**config.mk**
```make
export PLATFORM = ihp-sg13g2
export DESIGN_NAME = np_iomem_arb_flat
export DESIGN_NICKNAME = d
export VERILOG_FILES = /design/src/rtl/np_bus_pkg.sv /design/src/rtl/np_iomem_arb_if.sv /design/src/rtl/np_iomem_arb_rr.sv /design/src/rtl/np_iomem_arb.sv /design/src/flat_wrapper.sv
export SDC_FILE = /design/constraint.sdc
export NUM_CORES = 1
export LEC_CHECK = 0
export BUFFER_PORTS_ARGS = -buffer_cell sg13g2_buf_2
export CELL_PAD_IN_SITES_DETAIL_PLACEMENT = 1
export CELL_PAD_IN_SITES_GLOBAL_PLACEMENT = 2
export CORE_ASPECT_RATIO = 0.75
export CORE_MARGIN = 20
export CORE_UTILIZATION = 32
export DETAILED_ROUTE_END_ITERATION = 12
export PLACE_DENSITY_LB_ADDON = 0.1
export SETUP_SLACK_MARGIN = 0.05
export SLEW_MARGIN = 40
export SYNTH_ARGS = -nofsm -noshare
export SYNTH_HDL_FRONTEND = slang
export SYNTH_SLANG_ARGS = --single-unit
```
**constraint.sdc**
```tcl
create_clock -name core_clock -period 1.47 [get_ports core_clock]
set_input_delay 0.0735 -clock core_clock [delete_from_list [all_inputs] [get_ports core_clock]]
set_output_delay 0.0735 -clock core_clock [all_outputs]
set_load 0.01 [all_outputs]
```
**src/rtl/np_bus_pkg.sv**
```systemverilog
// Shared picosoc iomem bus constants and the arbiter FSM state encoding.
// The peripheral address decoder reuses the bus widths defined here.
package np_bus_pkg;

    localparam int NP_IOMEM_AW = 32;
    localparam int NP_IOMEM_DW = 32;
    localparam int NP_IOMEM_SW = 4;

    localparam logic [NP_IOMEM_DW-1:0] NP_IOMEM_ERR_RDATA = 32'hDEAD_BEEF;

    typedef enum logic [1:0] {
        ST_IDLE = 2'd0,
        ST_REQ  = 2'd1,
        ST_RESP = 2'd2,
        ST_GAP  = 2'd3
    } np_arb_state_e;

endpackage

```
**src/rtl/np_iomem_arb_if.sv**
```systemverilog
// One picosoc iomem port: request fields, completion pulse and read data.
// The master modport is the requesting side and the slave modport is the responding side.
interface np_iomem_arb_if;

    logic                               valid;
    logic                               ready;
    logic [np_bus_pkg::NP_IOMEM_SW-1:0] wstrb;
    logic [np_bus_pkg::NP_IOMEM_AW-1:0] addr;
    logic [np_bus_pkg::NP_IOMEM_DW-1:0] wdata;
    logic [np_bus_pkg::NP_IOMEM_DW-1:0] rdata;

    modport master (
        output valid, wstrb, addr, wdata,
        input  ready, rdata
    );

    modport slave (
        input  valid, wstrb, addr, wdata,
        output ready, rdata
    );

endinterface

```
**src/rtl/np_iomem_arb_rr.sv**
```systemverilog
// Two-way round-robin grant selection.
// last_grant_reg remembers the master served most recently.
module np_rr_arb2 (
    input  logic       core_clock,
    input  logic       RST,
    input  logic [1:0] req,
    input  logic       update,
    input  logic       served,
    output logic       gnt_valid,
    output logic       gnt_id
);

    logic last_grant_reg;

    // Reset value 1 makes master 0 the first winner under contention.
    always_ff @(posedge core_clock) begin
        if (!RST) begin
            last_grant_reg <= 1'b1;
        end else if (update) begin
            last_grant_reg <= served;
        end
    end

    assign gnt_valid = |req;
    assign gnt_id    = (req == 2'b11) ? ~last_grant_reg : req[1];

endmodule

```
**src/rtl/np_iomem_arb.sv**
```systemverilog
// Two-master iomem arbiter with round-robin grant and a per-transaction timeout.
// All outputs are registered; a transaction is IDLE -> REQ -> RESP -> GAP.
module np_iomem_arb
    import np_bus_pkg::*;
#(
    parameter int                      TIMEOUT_CYCLES = 255,
    parameter logic [NP_IOMEM_DW-1:0]  ERR_RDATA      = NP_IOMEM_ERR_RDATA
) (
    input  logic            core_clock,
    input  logic            RST,
    np_iomem_arb_if.slave   m0,
    np_iomem_arb_if.slave   m1,
    np_iomem_arb_if.master  s,
    output logic            timeout_irq,
    input  logic            timeout_clr,
    output logic            timeout_src
);

    localparam int            CW        = $clog2(TIMEOUT_CYCLES + 1);
    localparam logic [CW-1:0] CNT_LIMIT = CW'(TIMEOUT_CYCLES - 1);

    np_arb_state_e state_reg, state_next;

    logic                   grant_id_reg;
    logic [CW-1:0]          cnt_reg;
    logic                   s_valid_reg;
    logic [NP_IOMEM_AW-1:0] s_addr_reg;
    logic [NP_IOMEM_DW-1:0] s_wdata_reg;
    logic [NP_IOMEM_SW-1:0] s_wstrb_reg;
    logic                   timeout_irq_reg;
    logic                   timeout_src_reg;

    logic arb_valid;
    logic arb_id;
    logic do_grant;
    logic do_done;
    logic do_timeout;

    np_rr_arb2 u_rr (
        .core_clock (core_clock),
        .RST        (RST),
        .req        ({m1.valid, m0.valid}),
        .update     (state_reg == ST_RESP),
        .served     (grant_id_reg),
        .gnt_valid  (arb_valid),
        .gnt_id     (arb_id)
    );

    always_ff @(posedge core_clock) begin
        if (!RST) begin
            state_reg <= ST_IDLE;
        end else begin
            state_reg <= state_next;
        end
    end

    always_comb begin
        state_next = state_reg;
        do_grant   = 1'b0;
        do_done    = 1'b0;
        do_timeout = 1'b0;
        case (state_reg)
            ST_IDLE: begin
                if (arb_valid) begin
                    do_grant   = 1'b1;
                    state_next = ST_REQ;
                end
            end
            ST_REQ: begin
                // A completion in the limit cycle still counts as a real response.
                if (s.ready) begin
                    do_done    = 1'b1;
                    state_next = ST_RESP;
                end else if (cnt_reg == CNT_LIMIT) begin
                    do_done    = 1'b1;
                    do_timeout = 1'b1;
                    state_next = ST_RESP;
                end
            end
            ST_RESP: state_next = ST_GAP;
            ST_GAP:  state_next = ST_IDLE;
            default: state_next = ST_IDLE;
        endcase
    end

    always_ff @(posedge core_clock) begin
        if (!RST) begin
            grant_id_reg <= 1'b0;
            cnt_reg      <= '0;
            s_valid_reg  <= 1'b0;
            s_addr_reg   <= '0;
            s_wdata_reg  <= '0;
            s_wstrb_reg  <= '0;
        end else if (do_grant) begin
            grant_id_reg <= arb_id;
            cnt_reg      <= '0;
            s_valid_reg  <= 1'b1;
            s_addr_reg   <= arb_id ? m1.addr  : m0.addr;
            s_wdata_reg  <= arb_id ? m1.wdata : m0.wdata;
            s_wstrb_reg  <= arb_id ? m1.wstrb : m0.wstrb;
        end else if (do_done) begin
            s_valid_reg  <= 1'b0;
        end else if (state_reg == ST_REQ) begin
            cnt_reg      <= cnt_reg + 1'b1;
        end
    end

    // A new timeout takes priority over a simultaneous clear.
    always_ff @(posedge core_clock) begin
        if (!RST) begin
            timeout_irq_reg <= 1'b0;
            timeout_src_reg <= 1'b0;
        end else if (do_timeout) begin
            timeout_irq_reg <= 1'b1;
            timeout_src_reg <= grant_id_reg;
        end else if (timeout_clr) begin
            timeout_irq_reg <= 1'b0;
        end
    end

    // Per-master response registers; the non-granted master always sees zeros.
    for (genvar gi = 0; gi < 2; gi++) begin : g_m
        logic                   ready_reg;
        logic [NP_IOMEM_DW-1:0] rdata_reg;

        always_ff @(posedge core_clock) begin
            if (!RST) begin
                ready_reg <= 1'b0;
                rdata_reg <= '0;
            end else if (do_done && (grant_id_reg == 1'(gi))) begin
                ready_reg <= 1'b1;
                rdata_reg <= do_timeout ? ERR_RDATA : s.rdata;
            end else begin
                ready_reg <= 1'b0;
                rdata_reg <= '0;
            end
        end
    end

    assign m0.ready = g_m[0].ready_reg;
    assign m0.rdata = g_m[0].rdata_reg;
    assign m1.ready = g_m[1].ready_reg;
    assign m1.rdata = g_m[1].rdata_reg;

    assign s.valid  = s_valid_reg;
    assign s.addr   = s_addr_reg;
    assign s.wdata  = s_wdata_reg;
    assign s.wstrb  = s_wstrb_reg;

    assign timeout_irq = timeout_irq_reg;
    assign timeout_src = timeout_src_reg;

endmodule

```
**src/flat_wrapper.sv**
```systemverilog
// flat-port wrapper written by rule: the top's interface ports become plain ports
module np_iomem_arb_flat import np_bus_pkg::*;
#(
    parameter int                      TIMEOUT_CYCLES = 255,
    parameter logic [NP_IOMEM_DW-1:0]  ERR_RDATA      = NP_IOMEM_ERR_RDATA
)
  (core_clock, RST, timeout_irq, timeout_clr, timeout_src, m0_valid, m0_wstrb, m0_addr, m0_wdata, m0_ready, m0_rdata, m1_valid, m1_wstrb, m1_addr, m1_wdata, m1_ready, m1_rdata, s_valid, s_wstrb, s_addr, s_wdata, s_ready, s_rdata);
  np_iomem_arb_if m0_i ();
  np_iomem_arb_if m1_i ();
  np_iomem_arb_if s_i ();
  input  logic core_clock;
  input  logic RST;
  output logic timeout_irq;
  input  logic timeout_clr;
  output logic timeout_src;
  input wire logic [$bits(m0_i.valid)-1:0] m0_valid;
  input wire logic [$bits(m0_i.wstrb)-1:0] m0_wstrb;
  input wire logic [$bits(m0_i.addr)-1:0] m0_addr;
  input wire logic [$bits(m0_i.wdata)-1:0] m0_wdata;
  output wire logic [$bits(m0_i.ready)-1:0] m0_ready;
  output wire logic [$bits(m0_i.rdata)-1:0] m0_rdata;
  input wire logic [$bits(m1_i.valid)-1:0] m1_valid;
  input wire logic [$bits(m1_i.wstrb)-1:0] m1_wstrb;
  input wire logic [$bits(m1_i.addr)-1:0] m1_addr;
  input wire logic [$bits(m1_i.wdata)-1:0] m1_wdata;
  output wire logic [$bits(m1_i.ready)-1:0] m1_ready;
  output wire logic [$bits(m1_i.rdata)-1:0] m1_rdata;
  output wire logic [$bits(s_i.valid)-1:0] s_valid;
  output wire logic [$bits(s_i.wstrb)-1:0] s_wstrb;
  output wire logic [$bits(s_i.addr)-1:0] s_addr;
  output wire logic [$bits(s_i.wdata)-1:0] s_wdata;
  input wire logic [$bits(s_i.ready)-1:0] s_ready;
  input wire logic [$bits(s_i.rdata)-1:0] s_rdata;
  assign m0_i.valid = m0_valid;
  assign m0_i.wstrb = m0_wstrb;
  assign m0_i.addr = m0_addr;
  assign m0_i.wdata = m0_wdata;
  assign m0_ready = m0_i.ready;
  assign m0_rdata = m0_i.rdata;
  assign m1_i.valid = m1_valid;
  assign m1_i.wstrb = m1_wstrb;
  assign m1_i.addr = m1_addr;
  assign m1_i.wdata = m1_wdata;
  assign m1_ready = m1_i.ready;
  assign m1_rdata = m1_i.rdata;
  assign s_valid = s_i.valid;
  assign s_wstrb = s_i.wstrb;
  assign s_addr = s_i.addr;
  assign s_wdata = s_i.wdata;
  assign s_i.ready = s_ready;
  assign s_i.rdata = s_rdata;
  np_iomem_arb #(.TIMEOUT_CYCLES(TIMEOUT_CYCLES), .ERR_RDATA(ERR_RDATA)) u_core (.core_clock(core_clock), .RST(RST), .m0(m0_i), .m1(m1_i), .s(s_i), .timeout_irq(timeout_irq), .timeout_clr(timeout_clr), .timeout_src(timeout_src));
endmodule
```
==> results of run 1 <==
-- area by class of cell --
type / instances / area (um2) / area share [%]
multi-input cells: 386 / 4350 / 21.8
clock inverters: 11 / 59.9 / 0.300
tie cells: 149 / 1080 / 5.42
clock buffers: 49 / 1500 / 7.54
repair buffers: 522 / 5640 / 28.2
inverters: 6 / 32.7 / 0.164
flip-flops and latches: 149 / 7300 / 36.6
-- layer usage --
layer / GRT usage (%) / share of wire [%]
Metal5: 0 / 0
Metal2: 20.7 / 58
Metal3: 12.4 / 42
Metal4: 0 / 0.55
-- what timing repair did --
action,in CTS,in global routing
hold buffers,122,12
endpoints found under the setup margin,0,55
hold endpoints to repair,116,7
resized for setup,0,3
setup buffers,0,2
-- layout by cell type, fill, tap and decap left out, types with 5 or more instances in the layout --
master,n
buf_2,324
dfrbpq_1,149
tiehi,149
dlygate4sd3_1,134
and2_1,94
mux2_1,70
a21o_1,70
buf_1,59
nand2_1,55
o21ai_1,51
buf_8,34
inv_1,17
buf_16,16
nor2b_1,8
nor2_1,6
xnor2_1,6
nand2b_1,5
nand3_1,5
-- cells by family after synthesis --
family / count (synthesis) / share of synthesized area, %
muxes: 70 / 10.4
xor gates and xnor gates: 7 / 0.834
DFF: 149 / 59.9
and+or+nand+nor: 184 / 13.0
buffers and inverters: 51 / 4.32
AOI/OAI and AO/OA: 125 / 11.4
other: 1 / 0.0596
-- worst max-delay path: stages (launching register included) --
cell and delay, ps:
dfrbpq_1 180, a21oi_1 100, buf_8 110, buf_4 110, buf_2 150, mux2_1 190
dlygate4sd3_1 390, a21o_1 120
-- worst paths after layout --
path | startpoint | endpoint | slack [ps] | cells after the start
setup reg to reg | u_core.u_rr.last_grant_reg | u_core.s.wdata[22] | 30 | 7
setup / recovery | u_core.u_rr.last_grant_reg | u_core.s.wdata[22] | 30 | 7
hold / removal | m1_addr[28] | u_core.s.addr[28] | 20 | 3
hold reg to reg | u_core.u_rr.last_grant_reg | u_core.u_rr.last_grant_reg | 320 | 2
-- where the power goes --
part	internal, mW	total [mW]	switching (mW)
Sequential	5.77	5.84	0.0636
Combinational	0.691	1.19	0.494
Clock	3.25	4.67	1.43
-- metrics by stage --
step                      setup slack (ps)  cells  total power [mW]  util [%]
final                                 27.5   1272              11.7      54.7
after global routing                  52.7   1272              12.1      54.7
after CTS                             63.1   1258              11.8      54.1
after detailed placement               167   1076              6.83      44.3
after global placement                 198   1076              6.82      44.3
after floorplan                        374    735              6.34         -
==> impl_results.md, run 1 <==
- Outcome: finished with violations
- Failing checks: fanout limit
- DR pass1 iterations: 4
- Fin crit share: 98.1%
- Worst Path Max Fanout: 8
- Top post-synthesis cells by count: dfrbpq_1, and2_1, a21o_1, mux2_1, nand2_1
- Setup Crit Path Kind: reg -> reg
- Crit. End Element: register
- Critical Path AT: 1710 ps
- Post-DP Area: 16200 um2
- Worst setup SP type: register
- GP Congestion: 0.549
- Mapped Cells: 587
- Sequential share of the synthesized area: 59.9%
- CP required: 1740 ps
- Fraction of layout cells with a size suffix above 1: 29.8%
- Die Width: 265 um
- Metal4 WL: 193 um
- # port buffers: 310
- TritonCTS clock tree: built
- GR Overflow Total: 0
- # DRC: 0
- Clock Root Buffer: buf_8
- Class of the worst hold path: in -> reg
- Synth-to-Final Area Change: 63.9%
- Most numerous cell in the Yosys netlist: dfrbpq_1
- DRT Metal2 WL: 20.2 mm
- Yosys cell types: 26
- Endpoints failing setup: 0
- Yosys reg bits: 149
- Final hold violation count: 0
- Pins over their fanout limit: 1
- Cell taking the most area after synthesis: dfrbpq_1
- Synth area leaders: dfrbpq_1, mux2_1, a21o_1
- I/O Pins: 311
- Die span in y: 209 um
- Setup Skew: 28.8 ps
- Leakage: 1090 nW
- Ant diodes: 0
- Overall Global Routing Usage: 8.08%
- DIE AREA: 55400 um2
- Row count: 43
- Unrepaired setup endpoints after global routing: no
- DPL Wire Length: 26.7 mm
- Clk Latency, worst-skew pair: 380 ps
- Final min period: 1440 ps
- WL Metal3: 14.5 mm
- Setup_tns: 0 ps
- Max Slew Vio Count: 0
- First-pass GRT wire length: 50.4 mm
- Max-Cap Viols: 0
- Per-cell routed wire length: 27.5 um
- Initial DRC count: 201
- Most used DFF post-synth: dfrbpq_1
- Clk sink count: 149
- Vias in the first global route: 6711
- Worst hold slack: 16.5 ps
- Post-Syn Area per Cell: 20.7 um2
- Nets: 1437
- Power density over the cells: 586 nW/um2
- Max Root-Sink Buffers: 3
- Antenna-violating nets left: 0
- Share of the synthesized area in the top cell type: 59.9%
- Total CTS buffers: 49
- Least-Margin Pin Slew: 224 ps
- CTS clk-pin slew, worst paths: 30 ps
- H-Tree Depth: 5
- Peak Freq: 0.693 GHz
- Fin area: 20000 um2
- Via count: 6057
- Number of warnings issued by yosys: 1
- Largest net degree at the start of global routing: 17
- Slew headroom: 91.1%
- Tapcell count: 0
- Core ar.: 36500 um2
- Maximum vdd drop: 5260 uV
- Vias per inst: 4.76
- Total Wirelength: 35.0 mm
- Starting Density: 33.4%
- Fillers: 2359
- Initial antenna violation count: 0
- Cell area after synthesis: 12200 um2
Power figures use the tool's default switching activity.
==> inputs of run 2 (changes only) <==
- CORE_ASPECT_RATIO: 0.75 -> 0.8
- HOLD_SLACK_MARGIN: unset -> 0.15
==> impl_results.md, run 2 (synthesis results as in run 1) <==
- Largest net degree at the start of global routing: 17
- TritonCTS clock tree: built
- Critical Path AT: 1590 ps
- Final min period: 1360 ps
- Slew headroom: 89.8%
- Initial antenna violation count: 0
- Final hold violation count: 0
- Endpoints failing setup: 0
- Overall Global Routing Usage: 8.85%
- Power density over the cells: 573 nW/um2
- Fillers: 2390
- Row count: 45
- Per-cell routed wire length: 28.8 um
- Via count: 6225
- Nets: 1470
- Fin area: 20600 um2
- Max-Cap Viols: 0
- Starting Density: 32.9%
- Pins over their fanout limit: 1
- Clk sink count: 149
- # port buffers: 310
- Most frequent cells in the layout: buf_2, dlygate4sd3_1, dfrbpq_1, tiehi, and2_1
- First-pass GRT wire length: 54.3 mm
- Worst setup SP type: register
- Max Root-Sink Buffers: 3
- DIE AREA: 55400 um2
- Crit. End Element: register
- CP Cell Sequence: nand4_1, nor4_2, nor2_1, buf_1, buf_1, o21ai_1
- Commonest non-fill, non-tap cell in the layout: buf_2
- Vias in the first global route: 7034
- Maximum vdd drop: 12300 uV
- Max Slew Vio Count: 0
- Antenna-violating nets left: 0
- Synth-to-Final Area Change: 69.0%
- R2R depth: 6
- Tapcell count: 0
- Setup Crit Path Kind: reg -> reg
- Placed Cells: 1071
- Initial DRC count: 203
- Storage element area: 7300 um2
- Max stage delay on crit path: 260 ps
- # DRC: 0
- Vias per inst: 4.77
- CP required: 1700 ps
- CTS clk-pin slew, worst paths: 30 ps
- Failing checks: fanout limit
- H-Tree Depth: 5
- Ant diodes: 0
- Worst Path Max Fanout: 7
- Setup Skew: 9.74 ps
- Fin crit share: 92.3%
- Die Width: 258 um
- Clk Latency, worst-skew pair: 370 ps
- Multi-input logic area: 4350 um2
- Non-Filler Instances: 1305
- Leakage: 1090 nW
- GP Congestion: 0.572
- CP max-delay cell: nand4_1
- Outcome: finished with violations
- Cell mode on critical path: buf_1
- Die span in y: 214 um
- Worst hold slack: 234 ps
- Total Wirelength: 37.5 mm
- Unrepaired setup endpoints after global routing: no
- Fraction of layout cells with a size suffix above 1: 28.9%
- Peak Freq: 0.737 GHz
- Class of the worst hold path: in -> reg
- Total CTS buffers: 49
- DPL Wire Length: 26.4 mm
- Core ar.: 37100 um2
- Clock Root Buffer: buf_8
- Post-DP Area: 16200 um2
- GR Overflow Total: 0
- I/O Pins: 311
- Least-Margin Pin Slew: 256 ps
- Setup_tns: 0 ps
- DR pass1 iterations: 5
- Hold Path Cell Cnt: 3
run 2: metal layers:
| metal | GRT usage (%) | routed length [um] | vias to the layer above |
|---|---|---|---|
| Metal3 | 12.7 | 14800 | 39 |
| Metal2 | 23.9 | 22500 | 2807 |
| Metal4 | 0 | 241 | 0 |
| Metal1 | - | - | 3379 |
| Metal5 | 0 | 0 | - |
run 2: per-stage QoR:
step                      worst slack (ps)  utilization, %  total power [mW]
after floorplan                        374               -              6.34
after global placement                 202            43.6              6.82
after detailed placement               141            43.6              6.83
after CTS                             61.3            55.5              11.9
after global routing                  35.6            55.5              12.2
final                                  114            55.5              11.8
run 2: where the power goes:
group	internal [mW]	switching, mW
Sequential	5.77	0.0655
Clock	3.25	1.43
Combinational	0.751	0.520
Total	9.77	2.02
run 2: final timing paths:
path	start	endpoint	slack [ps]
max	u_core.cnt_reg[1]	u_core.m0.rdata[21]	110
min	s_rdata[22]	u_core.m0.rdata[22]	230
max reg2reg	u_core.cnt_reg[1]	u_core.m0.rdata[21]	110
min reg2reg	u_core.timeout_irq	u_core.timeout_irq	320
run 2: what timing repair did:
item,4_1_cts,5_1_grt
setup buffers,0,1
endpoints found under the hold margin,147,0
hold buffers,173,0
endpoints found under the setup margin,0,12
gates resized for setup,0,3
run 2: final cells by class:
cell class                      count  share of cell area, %
Multi-Input combinational cell    386                   21.1
Tie cell                          149                   5.26
Clock buffer                       49                   7.31
Timing Repair Buffer              555                   30.4
Sequential cell                   149                   35.5
Clock inverter                     11                  0.291
Inverter                            6                  0.159
run 2: worst max-delay path, delay by kind of cell (launching register included):
kind                   cells  cell delay (ps)
and+or+nand+nor            3              580
DFF                        1              210
AOI/OAI and AO/OA          1              140
buffers and inverters      2              290
==> inputs of run 3 (changes only) <==
- CORE_UTILIZATION: 32 -> 33
- CTS_BUF_LIST: unset -> sg13g2_buf_4 sg13g2_buf_8
- clock period: 1.47 -> 1.3 ns (I/O delays scaled with it)
==> impl_results.md, run 3 (synthesis results as in run 1) <==
- DRT Metal2 WL: 22.2 mm
- GR Overflow Total: 0
- Setup Crit Path Kind: in -> reg
- Clk Latency, worst-skew pair: 310 ps
- Core ar.: 35700 um2
- Fin area: 20400 um2
- Vias in the first global route: 7016
- Max Slew Vio Count: 0
- Fin util: 57.0%
- Per-cell routed wire length: 29.1 um
- Total CTS buffers: 49
- Class of the worst hold path: in -> reg
- Die Width: 255 um
- # DRC: 0
- Unrepaired setup endpoints after global routing: yes
- Storage element area: 7300 um2
- CP required: 1480 ps
- CTS clk-pin slew, worst paths: 20 ps
- Maximum vdd drop: 13200 uV
- Worst Path Max Fanout: 3
- Synth-to-Final Area Change: 67.1%
- Ant diodes: 0
- Slew headroom: 90.8%
- DIE AREA: 54000 um2
- Power density over the cells: 604 nW/um2
- Design Power: 12.3 mW
- First-pass GRT wire length: 55.1 mm
- Vias per inst: 4.82
- DR pass1 iterations: 5
- Worst hold slack: 186 ps
- Largest net degree at the start of global routing: 17
- Max-Cap Viols: 0
- Peak Freq: 0.828 GHz
- Final hold violation count: 0
- Worst setup SP type: input pin
- Via count: 6328
- Fraction of layout cells with a size suffix above 1: 30.0%
- R2R depth: 7
- Starting Density: 34.1%
- Reg-to-reg startpoint: u_core.cnt_reg[1]
- Hold Path Sink: u_core.s.valid
- Fillers: 2319
- Row count: 44
- Multi-input logic area: 4350 um2
- H-Tree Depth: 5
- WL Metal3: 15.6 mm
- Clock Root Buffer: buf_8
- Clk sink count: 149
- DPL Wire Length: 26.5 mm
- Final min period: 1210 ps
- Total Wirelength: 38.2 mm
- Initial antenna violation count: 0
- Fin crit share: 92.9%
- I/O Pins: 311
- Failing checks: fanout limit
- Endpoints failing setup: 0
- Least-Margin Pin Slew: 230 ps
- Crit. End Element: register
- # port buffers: 310
- Commonest non-fill, non-tap cell in the layout: buf_2
- Leakage: 1010 nW
- Most frequent cells in the layout: buf_2, dlygate4sd3_1, dfrbpq_1, tiehi, and2_1
- Overall Global Routing Usage: 9.15%
- Setup Skew: 10.9 ps
- Placed Cells: 1077
- TritonCTS clock tree: built
- Max Root-Sink Buffers: 3
- GP Congestion: 0.584
- Non-Filler Instances: 1314
- Tapcell count: 0
- Critical Path AT: 1390 ps
- Outcome: finished with violations
- Nets: 1479
- Crit Reg-Reg Endpoint: u_core.m0.rdata[6]
- Post-DP Area: 16200 um2
- Initial DRC count: 279
- Hold Startpoint: m1_valid
- Metal4 WL: 419 um
- Hold Path Cell Cnt: 4
- Pins over their fanout limit: 1
- Antenna-violating nets left: 0
- R2r setup slk: 150 ps
- Die span in y: 212 um
## run 3: cell types whose count changed in the layout (fill, tap and decap cells not counted)
cell and change:
nor2_1 -1, buf_1 -7, buf_4 +5, buf_8 +16, buf_16 -16, nor2_2 +1
buf_2 +11
## run 3: layout make-up
| class | instances | share of cell area (%) |
|---|---|---|
| Sequential cell | 149 | 35.9 |
| Timing Repair Buffer | 564 | 31.3 |
| Clock inverter | 11 | 0.294 |
| Tie cell | 149 | 5.31 |
| Multi-Input combinational cell | 386 | 21.4 |
| Clock buffer | 49 | 5.68 |
| Inverter | 6 | 0.160 |
## run 3: worst max-delay path by stage
stage / from / end / slack, ps
2_1_floorplan: u_core.cnt_reg[3] / u_core.m1.rdata[10] / 200
3_3_place_gp: u_core.state_reg[0] / u_core.m0.rdata[9] / 140
3_5_place_dp: u_core.cnt_reg[2] / u_core.m0.rdata[26] / 110
4_1_cts: RST / u_core.s.wdata[16] / 60
5_1_grt: RST / u_core.m1.rdata[31] / -0.4
6_report: m0_valid / u_core.s.addr[20] / 90
## run 3: worst max-delay path, cell delays in order
cell,delay [ps]
dlygate4sd3_1,380
buf_2,100
a21oi_2,80
buf_2,110
mux2_1,160
dlygate4sd3_1,380
a21o_1,110
## run 3: timing repair
action,in CTS,in global routing
resized for setup,0,12
endpoints found under the hold margin,141,0
hold buffers,173,0
setup buffers,0,4
endpoints found under the setup margin,0,84
## run 3: layer usage
metal / GRT usage (%) / vias up / part of all wire, %
Metal5: 0 / - / 0
Metal4: 0.0808 / 0 / 1.1
Metal3: 13.4 / 41 / 41
Metal2: 24.4 / 2897 / 58
Metal1: - / 3390 / -
## run 3: through the flow
stage	setup WS, ps	setup TNS (ps)
final	91.9	0
after global routing	-0.369	-0.369
after CTS	59.2	0
after detailed placement	109	0
after global placement	136	0
after floorplan	204	0
## run 3: where the power goes
part           switching [mW]  internal, mW  total (mW)
combinational           0.591         0.836        1.43
sequential             0.0765          6.53        6.60
clock                    1.48          2.78        4.26
total                    2.15          10.1        12.3
